==> src/rtl/hdlc_rx_buff_p.sv <==
// hdlc_rx_buff_p: HDLC receive frame buffer. The write side stores received
// words into a frame bank and hands complete, FCS-clean frames to the read side,
// which presents one frame at a time to the CPU.
// Optional macro HDLC_RX_BUFF_PINGPONG_EN: two banks operate as an in-order
// queue. When the macro is undefined (the default), a single bank is built.
module hdlc_rx_buff_p #(
    parameter int unsigned DATA_W    = 8,
    parameter int unsigned DEPTH     = 128,
    parameter int unsigned FCS_BYTES = 2,
    parameter int unsigned SIZE_W    = $clog2(DEPTH + 1)
) (
    input  logic              Clk,
    input  logic              Rst,
    input  logic              Rx_WrBuff,
    input  logic [DATA_W-1:0] Rx_Data,
    input  logic              Rx_EoF,
    input  logic              Rx_FCSerr,
    input  logic              Rx_FrameError,
    input  logic              Rx_AbortSignal,
    input  logic              Rx_Drop,
    input  logic              Rx_RdBuff,
    output logic [DATA_W-1:0] Rx_DataBuffOut,
    output logic              Rx_Ready,
    output logic [SIZE_W-1:0] Rx_FrameSize,
    output logic              Rx_Overflow
);

`ifdef HDLC_RX_BUFF_PINGPONG_EN
    localparam int unsigned NB       = 2;
    localparam logic        BANK_TGL = 1'b1;
`else
    localparam int unsigned NB       = 1;
    localparam logic        BANK_TGL = 1'b0;
`endif
    localparam int unsigned AW = (DEPTH > 1) ? $clog2(DEPTH) : 1;

    localparam logic [1:0] W_IDLE  = 2'd0;
    localparam logic [1:0] W_FILL  = 2'd1;
    localparam logic [1:0] W_OVF   = 2'd2;
    localparam logic [1:0] W_WAIT  = 2'd3;
    localparam logic       R_EMPTY = 1'b0;
    localparam logic       R_READY = 1'b1;

    logic [DATA_W-1:0] r_mem [NB][DEPTH];

    logic [1:0]        r_wstate;
    logic [SIZE_W-1:0] r_wcnt;
    logic              r_wbank;
    logic [NB-1:0]     r_full;
    logic [SIZE_W-1:0] r_size [NB];
    logic [NB-1:0]     r_ovf;

    logic              r_rstate;
    logic              r_rbank;
    logic [SIZE_W-1:0] r_rdptr;
    logic [DATA_W-1:0] r_dout;
    logic [SIZE_W-1:0] r_frame_size;
    logic              r_overflow;

    logic [1:0]        w_wstate_nxt;
    logic [SIZE_W-1:0] w_wcnt_nxt;
    logic [SIZE_W-1:0] w_eff_cnt;
    logic              w_wr_en;
    logic              w_ovf_end;
    logic              w_deliver;
    logic              w_rstate_nxt;
    logic              w_rd_en;
    logic              w_release;

    // Write FSM next state: word acceptance, overflow and end-of-frame decision
    always_comb begin
        w_wstate_nxt = r_wstate;
        w_wr_en      = 1'b0;
        w_ovf_end    = 1'b0;
        w_deliver    = 1'b0;
        case (r_wstate)
            W_IDLE: begin
                if (Rx_WrBuff) begin
                    if (r_full[r_wbank]) begin
                        w_wstate_nxt = W_WAIT;
                    end else begin
                        w_wr_en      = 1'b1;
                        w_wstate_nxt = W_FILL;
                    end
                end
            end
            W_FILL: begin
                if (Rx_WrBuff) begin
                    if (r_wcnt == SIZE_W'(DEPTH)) begin
                        w_wstate_nxt = W_OVF;
                        w_ovf_end    = 1'b1;
                    end else begin
                        w_wr_en = 1'b1;
                    end
                end
            end
            W_OVF:   w_ovf_end = 1'b1;
            default: ;
        endcase
        // A word written alongside EoF counts toward the frame size
        w_eff_cnt  = w_wr_en ? (r_wcnt + SIZE_W'(1)) : r_wcnt;
        w_wcnt_nxt = w_eff_cnt;
        if (Rx_FrameError || Rx_AbortSignal) begin
            w_wstate_nxt = W_IDLE;
            w_wr_en      = 1'b0;
            w_wcnt_nxt   = '0;
        end else if (Rx_EoF) begin
            w_wstate_nxt = W_IDLE;
            w_wcnt_nxt   = '0;
            w_deliver    = (r_wstate != W_WAIT) && !Rx_FCSerr &&
                           (w_eff_cnt > SIZE_W'(FCS_BYTES));
        end
    end

    // Write FSM state, fill count and per-bank frame descriptors
    always_ff @(posedge Clk) begin
        if (Rst) begin
            r_wstate <= W_IDLE;
            r_wcnt   <= '0;
            r_wbank  <= 1'b0;
            r_ovf    <= '0;
            for (int i = 0; i < NB; i++) r_size[i] <= '0;
        end else begin
            r_wstate <= w_wstate_nxt;
            r_wcnt   <= w_wcnt_nxt;
            if (w_deliver) begin
                r_size[r_wbank] <= w_eff_cnt - SIZE_W'(FCS_BYTES);
                r_ovf[r_wbank]  <= w_ovf_end;
                r_wbank         <= r_wbank ^ BANK_TGL;
            end
        end
    end

    // Frame RAM write port, no reset needed
    always_ff @(posedge Clk) begin
        if (w_wr_en) r_mem[r_wbank][AW'(r_wcnt)] <= Rx_Data;
    end

    // Bank ownership: set by a delivered frame, cleared on read-side release
    always_ff @(posedge Clk) begin
        if (Rst) begin
            r_full <= '0;
        end else begin
            if (w_deliver) r_full[r_wbank] <= 1'b1;
            if (w_release) r_full[r_rbank] <= 1'b0;
        end
    end

    // Read FSM next state: present, read out and release the oldest bank
    always_comb begin
        w_rstate_nxt = r_rstate;
        w_rd_en      = 1'b0;
        w_release    = 1'b0;
        case (r_rstate)
            R_EMPTY: begin
                if (r_full[r_rbank]) w_rstate_nxt = R_READY;
            end
            default: begin
                if (Rx_Drop) begin
                    w_release    = 1'b1;
                    w_rstate_nxt = R_EMPTY;
                end else if (Rx_RdBuff) begin
                    w_rd_en = 1'b1;
                    if ((r_rdptr + SIZE_W'(1)) == r_frame_size) begin
                        w_release    = 1'b1;
                        w_rstate_nxt = R_EMPTY;
                    end
                end
            end
        endcase
    end

    // Read FSM state, read pointer and registered outputs
    always_ff @(posedge Clk) begin
        if (Rst) begin
            r_rstate     <= R_EMPTY;
            r_rbank      <= 1'b0;
            r_rdptr      <= '0;
            r_dout       <= '0;
            r_frame_size <= '0;
            r_overflow   <= 1'b0;
        end else begin
            r_rstate <= w_rstate_nxt;
            if (w_rd_en) begin
                r_dout  <= r_mem[r_rbank][AW'(r_rdptr)];
                r_rdptr <= r_rdptr + SIZE_W'(1);
            end
            if (w_release) begin
                r_rdptr      <= '0;
                r_rbank      <= r_rbank ^ BANK_TGL;
                r_frame_size <= '0;
                r_overflow   <= 1'b0;
            end else if ((r_rstate == R_EMPTY) && r_full[r_rbank]) begin
                r_frame_size <= r_size[r_rbank];
                r_overflow   <= r_ovf[r_rbank];
            end
        end
    end

    assign Rx_DataBuffOut = r_dout;
    assign Rx_Ready       = (r_rstate == R_READY);
    assign Rx_FrameSize   = r_frame_size;
    assign Rx_Overflow    = r_overflow;

endmodule
==> config.mk <==
export PLATFORM = asap7
export DESIGN_NAME = hdlc_rx_buff_p
export DESIGN_NICKNAME = d
export VERILOG_FILES = /design/src/rtl/hdlc_rx_buff_p.sv
export SDC_FILE = /design/constraint.sdc
export NUM_CORES = 1
export LEC_CHECK = 0
export BUFFER_PORTS_ARGS = -buffer_cell BUFx2_ASAP7_75t_R
export CELL_PAD_IN_SITES_DETAIL_PLACEMENT = 0
export CELL_PAD_IN_SITES_GLOBAL_PLACEMENT = 1
export CORE_ASPECT_RATIO = 1.5
export CORE_UTILIZATION = 40
export CORNER = BC
export DETAILED_ROUTE_END_ITERATION = 16
export GPL_TIMING_DRIVEN = 0
export PLACE_DENSITY_LB_ADDON = 0.1
export SYNTH_ARGS = -nofsm -noshare
export SYNTH_HDL_FRONTEND = slang
export SYNTH_SLANG_ARGS = --single-unit
==> constraint.sdc <==
# times in ps, capacitances in fF
create_clock -name Clk -period 300 [get_ports Clk]
set_input_delay 60 -clock Clk [delete_from_list [all_inputs] [get_ports Clk]]
set_output_delay 60 -clock Clk [all_outputs]
set_load 1 [all_outputs]
=== Word level (Yosys, flattened, before mapping) ===
Memory sizes are Yosys's and may differ from the RTL's. A register that Yosys moved wholly into a read port is not among the register bits.
Cells that the tools add are included.

* Register bits after elaboration: 30
* Logic and storage cells: 86
* Bits in writable memories: 1,032
* Input bits: 17
* Memories kept: 2
* Output and inout bits: 18

* Multiplexer cells: 45
* Magnitude comparators: 4
* Equality and inequality tests: 8
* Add/subtract/negate cells: 3
* Bitwise operators: 3
* Reductions and logical operators: 13

{| class="wikitable"
|+ Memories
! name !! depth !! width !! read ports !! clocked after Yosys merged registers in !! write ports !! line !! RTL
|-
| r_mem || 1 || 1,024 || 1 || 0 || 1 || 44 || <nowiki>logic [DATA_W-1:0] r_mem [NB][DEPTH];</nowiki>
|-
| r_size || 1 || 8 || 1 || 1 || 1 || 50 || <nowiki>logic [SIZE_W-1:0] r_size [NB];</nowiki>
|}

{| class="wikitable"
|+ Operator list
! kind !! count
|-
| $mux 1024 || 1
|-
| $bmux 8 s7 || 1
|-
| $demux 8 s7 || 1
|-
| $mux 8 || 5
|-
| $mux 1 || 30
|-
| $add 8x1->8 const B || 2
|-
| $ge 8x8->1 const B || 2
|-
| $not 7->8 || 2
|-
| $eq 8x8->1 || 1
|-
| $eq 8x8->1 const B || 1
|-
| $gt 8x2->1 const B || 1
|-
| $lt 8x1->1 const B || 1
|-
| $mux 2 || 4
|-
| $ne 2x2->1 const B || 4
|-
| $reduce_or 8->1 || 1
|-
| $sub 8x2->8 const B || 1
|-
| $logic_and 1x1->1 || 4
|-
| $pmux 1 s2 || 2
|-
| $pmux 2 s2 || 1
|-
| $reduce_and 4->1 || 1
|-
| $reduce_bool 2->1 || 2
|-
| $reduce_or 3->1 || 1
|-
| $eq 2x1->1 const B || 1
|-
| $eq 2x2->1 const B || 1
|-
| 5 further kinds || 5
|}

=== Depth between registers and ports, before layout ===
Gate-level depths: netlist of run 1.

* Word-level depth: 14
* Gate-level depth with buffers: 13
* Mapped depth without buffers: 8

=== Worst setup path after synthesis of run 1 ===
Ideal clock, no wire load.

* Path type: reg-to-reg
* From: reg r_wcnt[1]
* To: mem r_mem[0][205] (netlist bit)
* Setup time: 15.1 ps
* Cell stages (with the launch flop): 14
* Setup slack: 2.6 ps
* Data required time: 284.9 ps
* Arrival: 282.4 ps
* Path buffers: 5
* Period minus slack after synthesis: 297.4 ps
* Cells stage by stage: DFFHQNx1 BUFx6f AND3x1 BUFx6f AND5x2 OR2x2 BUFx6f OR4x1 OR3x1 OR2x2 BUFx3 BUFx4f NAND2x1 OA21x2

* Longest elaborated chain between the ends: 7
* Elaborated cells between the ends (all ways): 13
* Classes of those cells: 2 x order compare; 1 x eq/ne; 8 x mux; 1 x bitwise; 1 x reduce/logical

{| class="wikitable"
|+ RTL lines
! element !! line !! RTL
|-
| start, declared || 47 || <nowiki>logic [SIZE_W-1:0] r_wcnt;</nowiki>
|-
| start signal, assigned || 125 || <nowiki>r_wcnt <= w_wcnt_nxt;</nowiki>
|-
| parallel branches: the longest is 6 deep, another holds $ge 8x8->1 || n/a ||
|-
| $mux 1024 (not written as such) * || 136 || <nowiki>if (w_wr_en) r_mem[r_wbank][AW'(r_wcnt)] <= Rx_Data;</nowiki>
|-
| end, declared || 44 ||
|}

Mark *: on every way between the ends.

=== Worst setup path after layout of run 1 ===
* From: reg r_rdptr[0]
* To: reg r_dout[7] (netlist: Rx_DataBuffOut[7])

* Longest elaborated chain between the ends: 4

{| class="wikitable"
|+ RTL lines
! element !! line !! RTL
|-
| start, declared || 55 || <nowiki>logic [SIZE_W-1:0] r_rdptr;</nowiki>
|-
| start signal, assigned || 186 || <nowiki>r_rdptr <= r_rdptr + SIZE_W'(1);</nowiki>
|-
| $not 7->8 (not written as such) || 185 || <nowiki>r_dout <= r_mem[r_rbank][AW'(r_rdptr)];</nowiki>
|-
| $bmux 8 s7 || 185 ||
|-
| $mux 8 (not written as such) (2 in a row) || 185 ||
|-
| end signal, assigned || 185 ||
|-
| end, declared || 56 || <nowiki>logic [DATA_W-1:0] r_dout;</nowiki>
|}

Every way passes these cells. The select of a mux whose other input is x is not followed.
A chain may end at the register's enable or synchronous reset.

==> impl_metrics.yaml, run 1 <==
logic_synthesis:
  synthDistinctLibCells: 36
  synth.top_cells.by_count: "1070 x DFFHQNx1, 976 x NAND2x1, 712 x AO21x1"
  synth_warnings: 1
  yosysTopAreaCell: "DFFHQNx1"
  async_flop_share: 0
  yosysMostFrequentCell: "DFFHQNx1"
  synth_top_flop_cell: "DFFHQNx1"
  synth-seq-area-share: 0.427
  synth_top_cell_area_share: 0.427
  synth_area_leaders: "DFFHQNx1 43%, NAND2x1 12%, AO21x1 8.5%"
  synth-seq-cells: 1070
  syn_area_per_cell_um2: 0.125
  synth_fp_nets: 5879
  syn_area_um2: 731
  syn_inst: 5862
grt:
  grt_overflow: 0
  grt_pass1_wl_mm: 42.7
  grt.total_usage: 0.196
  grt_max_degree: 27
  grtUsagem2: 0.378
  grtUsagem4: 0.0833
  use_m3: 0.414
  grt_busiest_layer: "M3"
  grt_pass1_vias: 46911
min_path:
  hold_class: "input pin to flip-flop"
clocking:
  clkSinkCount: 1070
  root_buffer: "BUFx16f"
  cts_tree: "built"
  insertion_delay_ps: 82
  htree_levels: 2
  cts_buffers: 54
  clk_pin_slew_ps: 15
  cts_buffer_depth: 3
timing:
  fin_skew_ps: 13.0
  finalMaxSlewViolations: 0
  setup_viol: 8
  min_period_over_period: 1.08
  rsz0062_at_grt: "true"
  hold_viol: 0
  tightestPinTransition_ps: 149
  fmax_mhz: 3100
  fin_ws_ps: -23.1
  min_period_ps: 323
  slew_headroom: 0.533
  hold_slack_ps: 14.4
floorplanning:
  ios: 35
  die_area_um2: 2010
  die_y_um: 54.4
  core_area_um2: 1820
  dieWidth_um: 36.9
  start_util: 0.402
  rows: 193
final_layout:
  fillerInstances: 9486
  syn_to_final_growth_pct: 12.0
  drive_above_1_share: 0.327
  nNetsFinal: 6107
  antenna_cells_inserted: 0
  final_core_util: 0.450
  seq_area_um2: 312
  multi_input_area_um2: 361
routing:
  drcViolationCount: 0
  wire_per_inst_um: 5.23
  first_pass_iters: 5
  drt-total-wl_mm: 34.6
  antenna_left: 0
  drt_iter0_drc: 1448
  dr_total_vias: 61456
  viasPerCell: 9.29
power:
  leakagePower_nw: 655
  ir_drop_mv: 7.71
  powerDensity_nw_per_um2: 13500
setup_path:
  critPathLaunchType: "flip-flop"
  crit_fanout: 11
  cp.arrival_ps: 396
  worstSetupPathType: "flip-flop to flip-flop"
  r2r_setup_slack_ps: -23
  crit_required_ps: 373
  crit_path_end_kind: "flip-flop"
placed_design:
  port_buffers: 26
  dp_hpwl_mm: 24.2
  place.gp.congestion: 0.700
outcome:
  violations: "setup timing"
  status: "finished, violations left"
job:
  maxCapViolations: 0
[through the flow]
stage	area, um2	setup TNS [ps]	total power, mW	worst slack (ps)	cells
2_1_floorplan	731	0	5.74	2.58	5862
3_3_place_gp	747	-26176	5.84	-85.0	6371
3_5_place_dp	747	-25311	5.84	-86.0	6371
4_1_cts	799	-41.1	11.0	-11.0	6500
5_1_grt	819	-107	11.1	-16.2	6618
6_report	819	-154	11.0	-23.1	6618
[placed cells by master (no fill, tap or decap), types with 9 or more instances in the layout]
master    instances
AND2x2           38
AND2x4           21
AND3x1          154
AND4x1            9
AO21x1          710
AO33x2           14
AOI211x1         12
BUFx12           15
BUFx12f          64
BUFx2           319
BUFx24           60
BUFx3           177
BUFx4f           55
BUFx6f           83
DFFHQNx1       1068
INVx1           532
NAND2x1         961
NAND2x2          15
NOR2x1          463
NOR2x2           34
OA211x2         493
OA21x2          500
OA33x2            9
OR2x2            28
OR3x1            97
OR3x2            10
OR4x1            38
OR5x1            58
XNOR2x2          15
[area by class of cell]
type,instances,share of cell area
plain buffers,496,0.0672
clock buffers,90,0.0394
clock inverters,11,0.00119
inverters,534,0.0287
multi-input cells,3731,0.441
flip-flops and latches,1070,0.381
well taps,483,0.0172
repair buffers,203,0.0241
[sequential cells by signal, summed over array words and instances (netlist names)]
| register | cells |
|---|---|
| r_rdptr | 8 |
| r_size | 8 |
| Rx_Ready | 1 |
| Rx_FrameSize | 8 |
| r_wcnt | 8 |
| r_mem | 1024 |
| Rx_DataBuffOut | 8 |
| r_ovf | 1 |
| Rx_Overflow | 1 |
| r_full | 1 |
| r_wstate | 2 |
[power breakdown]
group	switching (mW)	internal (mW)	total, mW
Sequential	0.00819	5.36	5.37
Combinational	0.203	0.0794	0.283
Clock	2.11	3.25	5.36
Total	2.32	8.69	11.0
[routing by layer]
metal | vias to the layer above | wire, um | share of wire
M1 | 19934 | - | -
M5 | 61 | 2050 | 0.059
M2 | 35227 | 10600 | 0.31
M3 | 5328 | 17200 | 0.50
M7 | - | 159 | 0.0046
M4 | 866 | 4590 | 0.13
M6 | 40 | 51 | 0.0015
[critical path, cell delays in order (launching register included)]
cell and delay [ps]:
DFFHQNx1 39, BUFx10 20, BUFx3 18, BUFx6f 19, BUFx12f 20, BUFx12f 21
OA211x2 27, OR5x1 37, AO21x1 21, AND3x4 24, AND3x4 20, OR3x1 21
[repair_timing]
item,in CTS,in global routing
gates cloned,2,14
resized for setup,504,159
hold endpoints to repair,7,0
hold buffers,5,0
pin swaps,21,53
endpoints found under the setup margin,902,452
setup buffers,45,111
[final timing paths]
kind | cells past startpoint | startpoint | end
worst max-delay path | 11 | r_rdptr[0] | Rx_DataBuffOut[7]
worst min-delay path | 4 | Rx_WrBuff | r_wstate[0]
worst max register to register | 11 | r_rdptr[0] | Rx_DataBuffOut[7]
worst min register to register | 1 | r_size[0][4] | Rx_FrameSize[4]
[logic make-up after synthesis]
group	count (synthesis)	synth area share
XOR/XNOR	21	0.00463
flip-flops	1070	0.427
AND/OR/NAND/NOR	1943	0.237
buffers and inverters	1061	0.0860
AO/OA/AOI/OAI	1767	0.246
Note: power is estimated with default switching activity, not from simulation.
==> run 2: changes to the inputs <==
==> config.mk (replaced) <==
export PLATFORM = asap7
export DESIGN_NAME = hdlc_rx_buff_p
export DESIGN_NICKNAME = d
export VERILOG_FILES = /design/src/rtl/hdlc_rx_buff_p.sv
export SDC_FILE = /design/constraint.sdc
export NUM_CORES = 1
export LEC_CHECK = 0
export ABC_AREA = 1
export BUFFER_PORTS_ARGS = -buffer_cell BUFx2_ASAP7_75t_R
export CORE_ASPECT_RATIO = 1.5
export CORE_UTILIZATION = 40
export CORNER = BC
export DETAILED_ROUTE_END_ITERATION = 16
export GPL_TIMING_DRIVEN = 0
export SYNTH_ARGS = -nofsm -noshare
export SYNTH_HDL_FRONTEND = slang
export SYNTH_SLANG_ARGS = --single-unit
==> impl_metrics.yaml, run 2 <==
logic_synthesis:
  synth_top_flop_cell: "DFFHQNx1"
  yosysMostFrequentCell: "AO21x1"
  synth-seq-cells: 1070
  synthDistinctLibCells: 37
  async_flop_share: 0
  syn_area_um2: 761
  syn_inst: 5971
  synth_top_cell_area_share: 0.410
  synth_warnings: 1
  synth.top_cells.by_count: "1124 x AO21x1, 1070 x DFFHQNx1, 913 x NOR2x1"
  syn_area_per_cell_um2: 0.128
  synth_area_leaders: "DFFHQNx1 41%, AO21x1 13%, NOR2x1 10%"
  synth_fp_nets: 5988
  synth-seq-area-share: 0.410
  yosysTopAreaCell: "DFFHQNx1"
timing:
  slew_headroom: 0.442
  finalMaxSlewViolations: 0
  min_period_ps: 305
  fin_tns_setup_ps: -16.9
  tightestPinTransition_ps: 178
  hold_viol: 0
  rsz0062_at_grt: "true"
  fmax_mhz: 3280
  min_period_over_period: 1.02
  setup_viol: 7
  fin_ws_ps: -5.03
  fin_skew_ps: 14.4
outcome:
  violations: "setup timing"
  status: "finished, violations left"
clocking:
  clkSinkCount: 1070
  root_buffer: "BUFx16f"
  insertion_delay_ps: 86
  cts_buffers: 51
  clk_pin_slew_ps: 19
  htree_levels: 2
  cts_tree: "built"
  cts_buffer_depth: 3
routing:
  wl_m4_mm: 3.47
  dr_total_vias: 58022
  wl_m2_mm: 9.09
  antenna_left: 0
  drt_iter0_drc: 1151
  drcViolationCount: 0
  drt-total-wl_mm: 29.4
  route.m3.wl_mm: 14.9
  wire_per_inst_um: 4.43
  first_pass_iters: 4
  viasPerCell: 8.74
grt:
  grt_pass1_vias: 46921
  grt_max_degree: 30
  grt_pass1_wl_mm: 37.9
  grt_overflow: 0
  grt.total_usage: 0.162
setup_path:
  critPathLaunchType: "flip-flop"
  path_delay_family: "compound AO/OA/AOI/OAI gates"
  crit_top_cell: "AOI21x1"
  cp_slowest_cell: "DFFHQNx1"
  crit_path_end_kind: "flip-flop"
  cp.arrival_ps: 376
  cpPeakStageDelay_ps: 39
  worstSetupPathType: "flip-flop to flip-flop"
  crit_chain: "BUFx6f > INVx4 > NOR2x2 > BUFx6f > BUFx4f > AOI22x1 > AOI21x1 > OAI21x1 > AOI21x1 > OAI21x1 > AOI21x1 > NOR2x1 > AOI21x1"
  worstPathBufferInverterCount: 4
  crit_fanout: 10
  crit_required_ps: 371
final_layout:
  top_register: "r_mem"
  nNetsFinal: 6117
  antenna_cells_inserted: 0
  largest_reg_flops: 1024
  final_area_um2: 814
  mostFrequentLayoutCells: "1124 x AO21x1, 1069 x DFFHQNx1, 911 x NOR2x1, 701 x INVx1, 390 x OA21x2"
  syn_to_final_growth_pct: 6.86
  drive_above_1_share: 0.216
  final_common_cell: "AO21x1"
  fillerInstances: 9376
power:
  powerDensity_nw_per_um2: 13100
  leakagePower_nw: 605
  ir_drop_mv: 7.42
min_path:
  hold_class: "input pin to flip-flop"
floorplanning:
  rows: 197
  die_area_um2: 2090
  dieWidth_um: 37.6
  ios: 35
  die_y_um: 55.4
  start_util: 0.402
  core_area_um2: 1890
job:
  maxCapViolations: 0
placed_design:
  port_buffers: 31
  place.gp.congestion: 0.693
  dp_hpwl_mm: 21.2
  place_area_um2: 778
run 2: layout make-up:
type	count	area, um2	area share
Buffer	456	49.3	0.0606
Clock buffer	77	26.1	0.0321
Clock inverter	18	2.11	0.00260
Inverter	715	31.8	0.0391
Multi-Input combinational cell	3723	371	0.456
Sequential cell	1070	312	0.384
Tap cell	493	14.4	0.0177
Timing Repair Buffer	83	6.87	0.00844
run 2: report_power, final:
| group | total (mW) | switching [mW] | internal [mW] |
|---|---|---|---|
| clock network | 4.70 | 2.07 | 2.64 |
| registers | 5.42 | 0.0216 | 5.39 |
| logic | 0.580 | 0.392 | 0.187 |
| total | 10.7 | 2.48 | 8.22 |
run 2: final timing paths:
path | from | end | slack (ps) | depth (start not counted)
hold / removal | Rx_Data[2] | r_mem[0][562] | 18 | 3
setup / recovery | r_rdptr[0] | Rx_DataBuffOut[6] | -5 | 13
hold reg to reg | r_mem[0][560] | r_mem[0][560] | 35 | 1
setup reg to reg | r_rdptr[0] | Rx_DataBuffOut[6] | -5 | 13
run 2: cells by family after synthesis:
logic type	after synthesis	share of synthesized area
compound gates	2288	0.307
simple gates	1412	0.175
buf+inv	1178	0.104
flops	1070	0.410
xor+xnor	23	0.00484
run 2: per-stage QoR:
| stage | cells | total power, mW | worst slack, ps | hold slack (ps) | util |
|---|---|---|---|---|---|
| 2_1_floorplan | 5971 | 6.02 | 21.0 | 33.4 | - |
| 3_5_place_dp | 6495 | 6.18 | -59.7 | 34.6 | 0.411 |
| 5_1_grt | 6635 | 10.8 | -3.16 | 12.1 | 0.430 |
| 6_report | 6635 | 10.7 | -5.03 | 17.8 | 0.430 |
| 3_3_place_gp | 6495 | 6.17 | -61.1 | 34.5 | 0.411 |
| 4_1_cts | 6601 | 10.7 | -4.72 | 3.69 | 0.427 |
run 2: worst min-delay path: stages:
cell and delay, ps:
BUFx2 24, NAND2x1 16, OAI21x1 6
run 2: layer usage:
metal	track usage	part of all wire	vias up
M7	0.00505	0.0037	-
M6	0.00120	0.0011	17
M5	0.0631	0.063	29
M4	0.0508	0.12	746
M3	0.354	0.51	4674
M2	0.315	0.31	32890
M1	-	-	19666
run 2: what timing repair did:
item	CTS	global route
endpoints found under the hold margin	1	0
pin swaps	15	30
gates resized for setup	80	56
setup buffers	10	39
hold buffers	1	0
setup endpoints to repair	445	107
gates cloned	0	2
==> run 3: changes to the inputs <==
--- a/config.mk
+++ b/config.mk
@@ -8,10 +8,11 @@
 export ABC_AREA = 1
 export BUFFER_PORTS_ARGS = -buffer_cell BUFx2_ASAP7_75t_R
 export CORE_ASPECT_RATIO = 1.5
-export CORE_UTILIZATION = 40
+export CORE_UTILIZATION = 57
 export CORNER = BC
 export DETAILED_ROUTE_END_ITERATION = 16
 export GPL_TIMING_DRIVEN = 0
+export PLACE_DENSITY = 0.78
 export SYNTH_ARGS = -nofsm -noshare
 export SYNTH_HDL_FRONTEND = slang
 export SYNTH_SLANG_ARGS = --single-unit
==> impl_metrics.yaml, run 3 (same netlist as run 2, synthesis figures left out) <==
outcome:
  status: "finished, violations left"
  violations: "setup timing"
floorplanning:
  rows: 165
  die_area_um2: 1490
  dieWidth_um: 31.8
  start_util: 0.573
  core_area_um2: 1330
  ios: 35
  die_y_um: 46.8
routing:
  dr_total_vias: 57897
  viasPerCell: 8.85
  wire_per_inst_um: 4.05
  antenna_left: 0
  drt_iter0_drc: 1245
  drt-total-wl_mm: 26.5
  first_pass_iters: 4
  drcViolationCount: 0
final_layout:
  nNetsFinal: 6106
  mostFrequentLayoutCells: "1124 x AO21x1, 1070 x DFFHQNx1, 912 x NOR2x1, 701 x INVx1, 390 x OA21x2"
  antenna_cells_inserted: 0
  drive_above_1_share: 0.213
  largest_reg_flops: 1024
  top_register: "r_mem"
  final_common_cell: "AO21x1"
  syn_to_final_growth_pct: 6.31
  stdcell_count: 6543
setup_path:
  path_delay_family: "compound AO/OA/AOI/OAI gates"
  crit_chain: "BUFx4f > INVx2 > BUFx3 > BUFx4f > AO21x1 > AO21x1 > AOI21x1 > OAI21x1 > AOI21x1 > OAI21x1 > AOI21x1 > NOR2x1 > AOI21x1"
  crit_top_cell: "AOI21x1"
  worstPathBufferInverterCount: 4
  crit_fanout: 10
  crit_path_end_kind: "flip-flop"
  critPathLaunchType: "flip-flop"
  worstSetupPathType: "flip-flop to flip-flop"
  crit_required_ps: 363
  cp_slowest_cell: "DFFHQNx1"
  cpPeakStageDelay_ps: 48
  cp.arrival_ps: 367
placed_design:
  port_buffers: 31
  post-place-ws_ps: -42.3
  place_inst: 6415
  place.gp.congestion: 0.712
  dp_hpwl_mm: 19.1
clocking:
  cts_tree: "built"
  root_buffer: "BUFx16f"
  cts_buffers: 49
  cts_buffer_depth: 3
  clk_pin_slew_ps: 18
  insertion_delay_ps: 82
  clkSinkCount: 1070
  cts-hold-fix-buffers: 0
  htree_levels: 2
timing:
  setup_viol: 8
  slew_headroom: 0.531
  fin_ws_ps: -4.69
  min_period_ps: 305
  finalMaxSlewViolations: 0
  fin_skew_ps: 12.1
  min_period_over_period: 1.02
  tightestPinTransition_ps: 150
  rsz0062_at_grt: "true"
  hold_viol: 0
  fmax_mhz: 3280
grt:
  grt_overflow: 0
  grt_pass1_vias: 48404
  grt_max_degree: 29
  grt_pass1_wl_mm: 35.0
  grt.total_usage: 0.207
power:
  powerDensity_nw_per_um2: 13300
  ir_drop_mv: 7.27
  leakagePower_nw: 602
  total_power_mw: 10.8
min_path:
  hold_class: "input pin to flip-flop"
job:
  maxCapViolations: 0
run 3: where the power goes:
part	internal [mW]	switching (mW)	total (mW)
Combinational	0.184	0.375	0.560
Clock	2.79	2.00	4.79
Sequential	5.39	0.0216	5.42
run 3: timing repair:
item,CTS,global route
pin swaps,9,16
gates cloned,0,0
hold endpoints to repair,0,0
setup buffers,13,23
gates resized for setup,27,47
setup endpoints to repair,559,63
run 3: area by class of cell:
type | instances | area [um2]
Clock inverter | 15 | 1.25
Tap cell | 413 | 12.0
Inverter | 715 | 31.7
Fill cell | 6930 | 519
Timing Repair Buffer | 67 | 5.47
Clock buffer | 77 | 27.8
Multi-Input combinational cell | 3723 | 371
Buffer | 463 | 48.5
Sequential cell | 1070 | 312
run 3: tightest hold or removal path: cells and delay by family:
kind / cells / cell delay [ps]
and+or+nand+nor: 1 / 14
AOI/OAI and AO/OA: 1 / 14
buffers and inverters: 1 / 12
run 3: path summary, 6_finish.rpt:
check / startpoint / slack [ps] / cells after the start / endpoint
setup / recovery: r_rdptr[1] / -5 / 13 / Rx_DataBuffOut[6]
hold reg to reg: r_mem[0][560] / 36 / 1 / r_mem[0][560]
setup reg to reg: r_rdptr[1] / -5 / 13 / Rx_DataBuffOut[6]
hold / removal: Rx_WrBuff / 11 / 3 / r_wstate[1]
run 3: per-layer routing:
layer  vias up  wire length, um  global-route usage  part of all wire
M1       19643                -                   -                 -
M2       31372             6880               0.384              0.26
M3        5681            12700               0.426              0.48
M4        1120             4340              0.0863              0.16
M5          65             2400               0.115             0.091
M6          16               70            0.000970            0.0026
M7           -               79             0.00423            0.0030
run 3: stage by stage:
stage	hold WS, ps	TNS (ps)	instance area, um2	util
detailed placement	35.5	-3339	776	0.584
CTS	2.90	0	806	0.607
finish	11.4	-13.7	809	0.609
global placement	35.3	-3052	776	0.584
global route	11.3	-36.2	809	0.609
floorplan	33.4	0	761	-
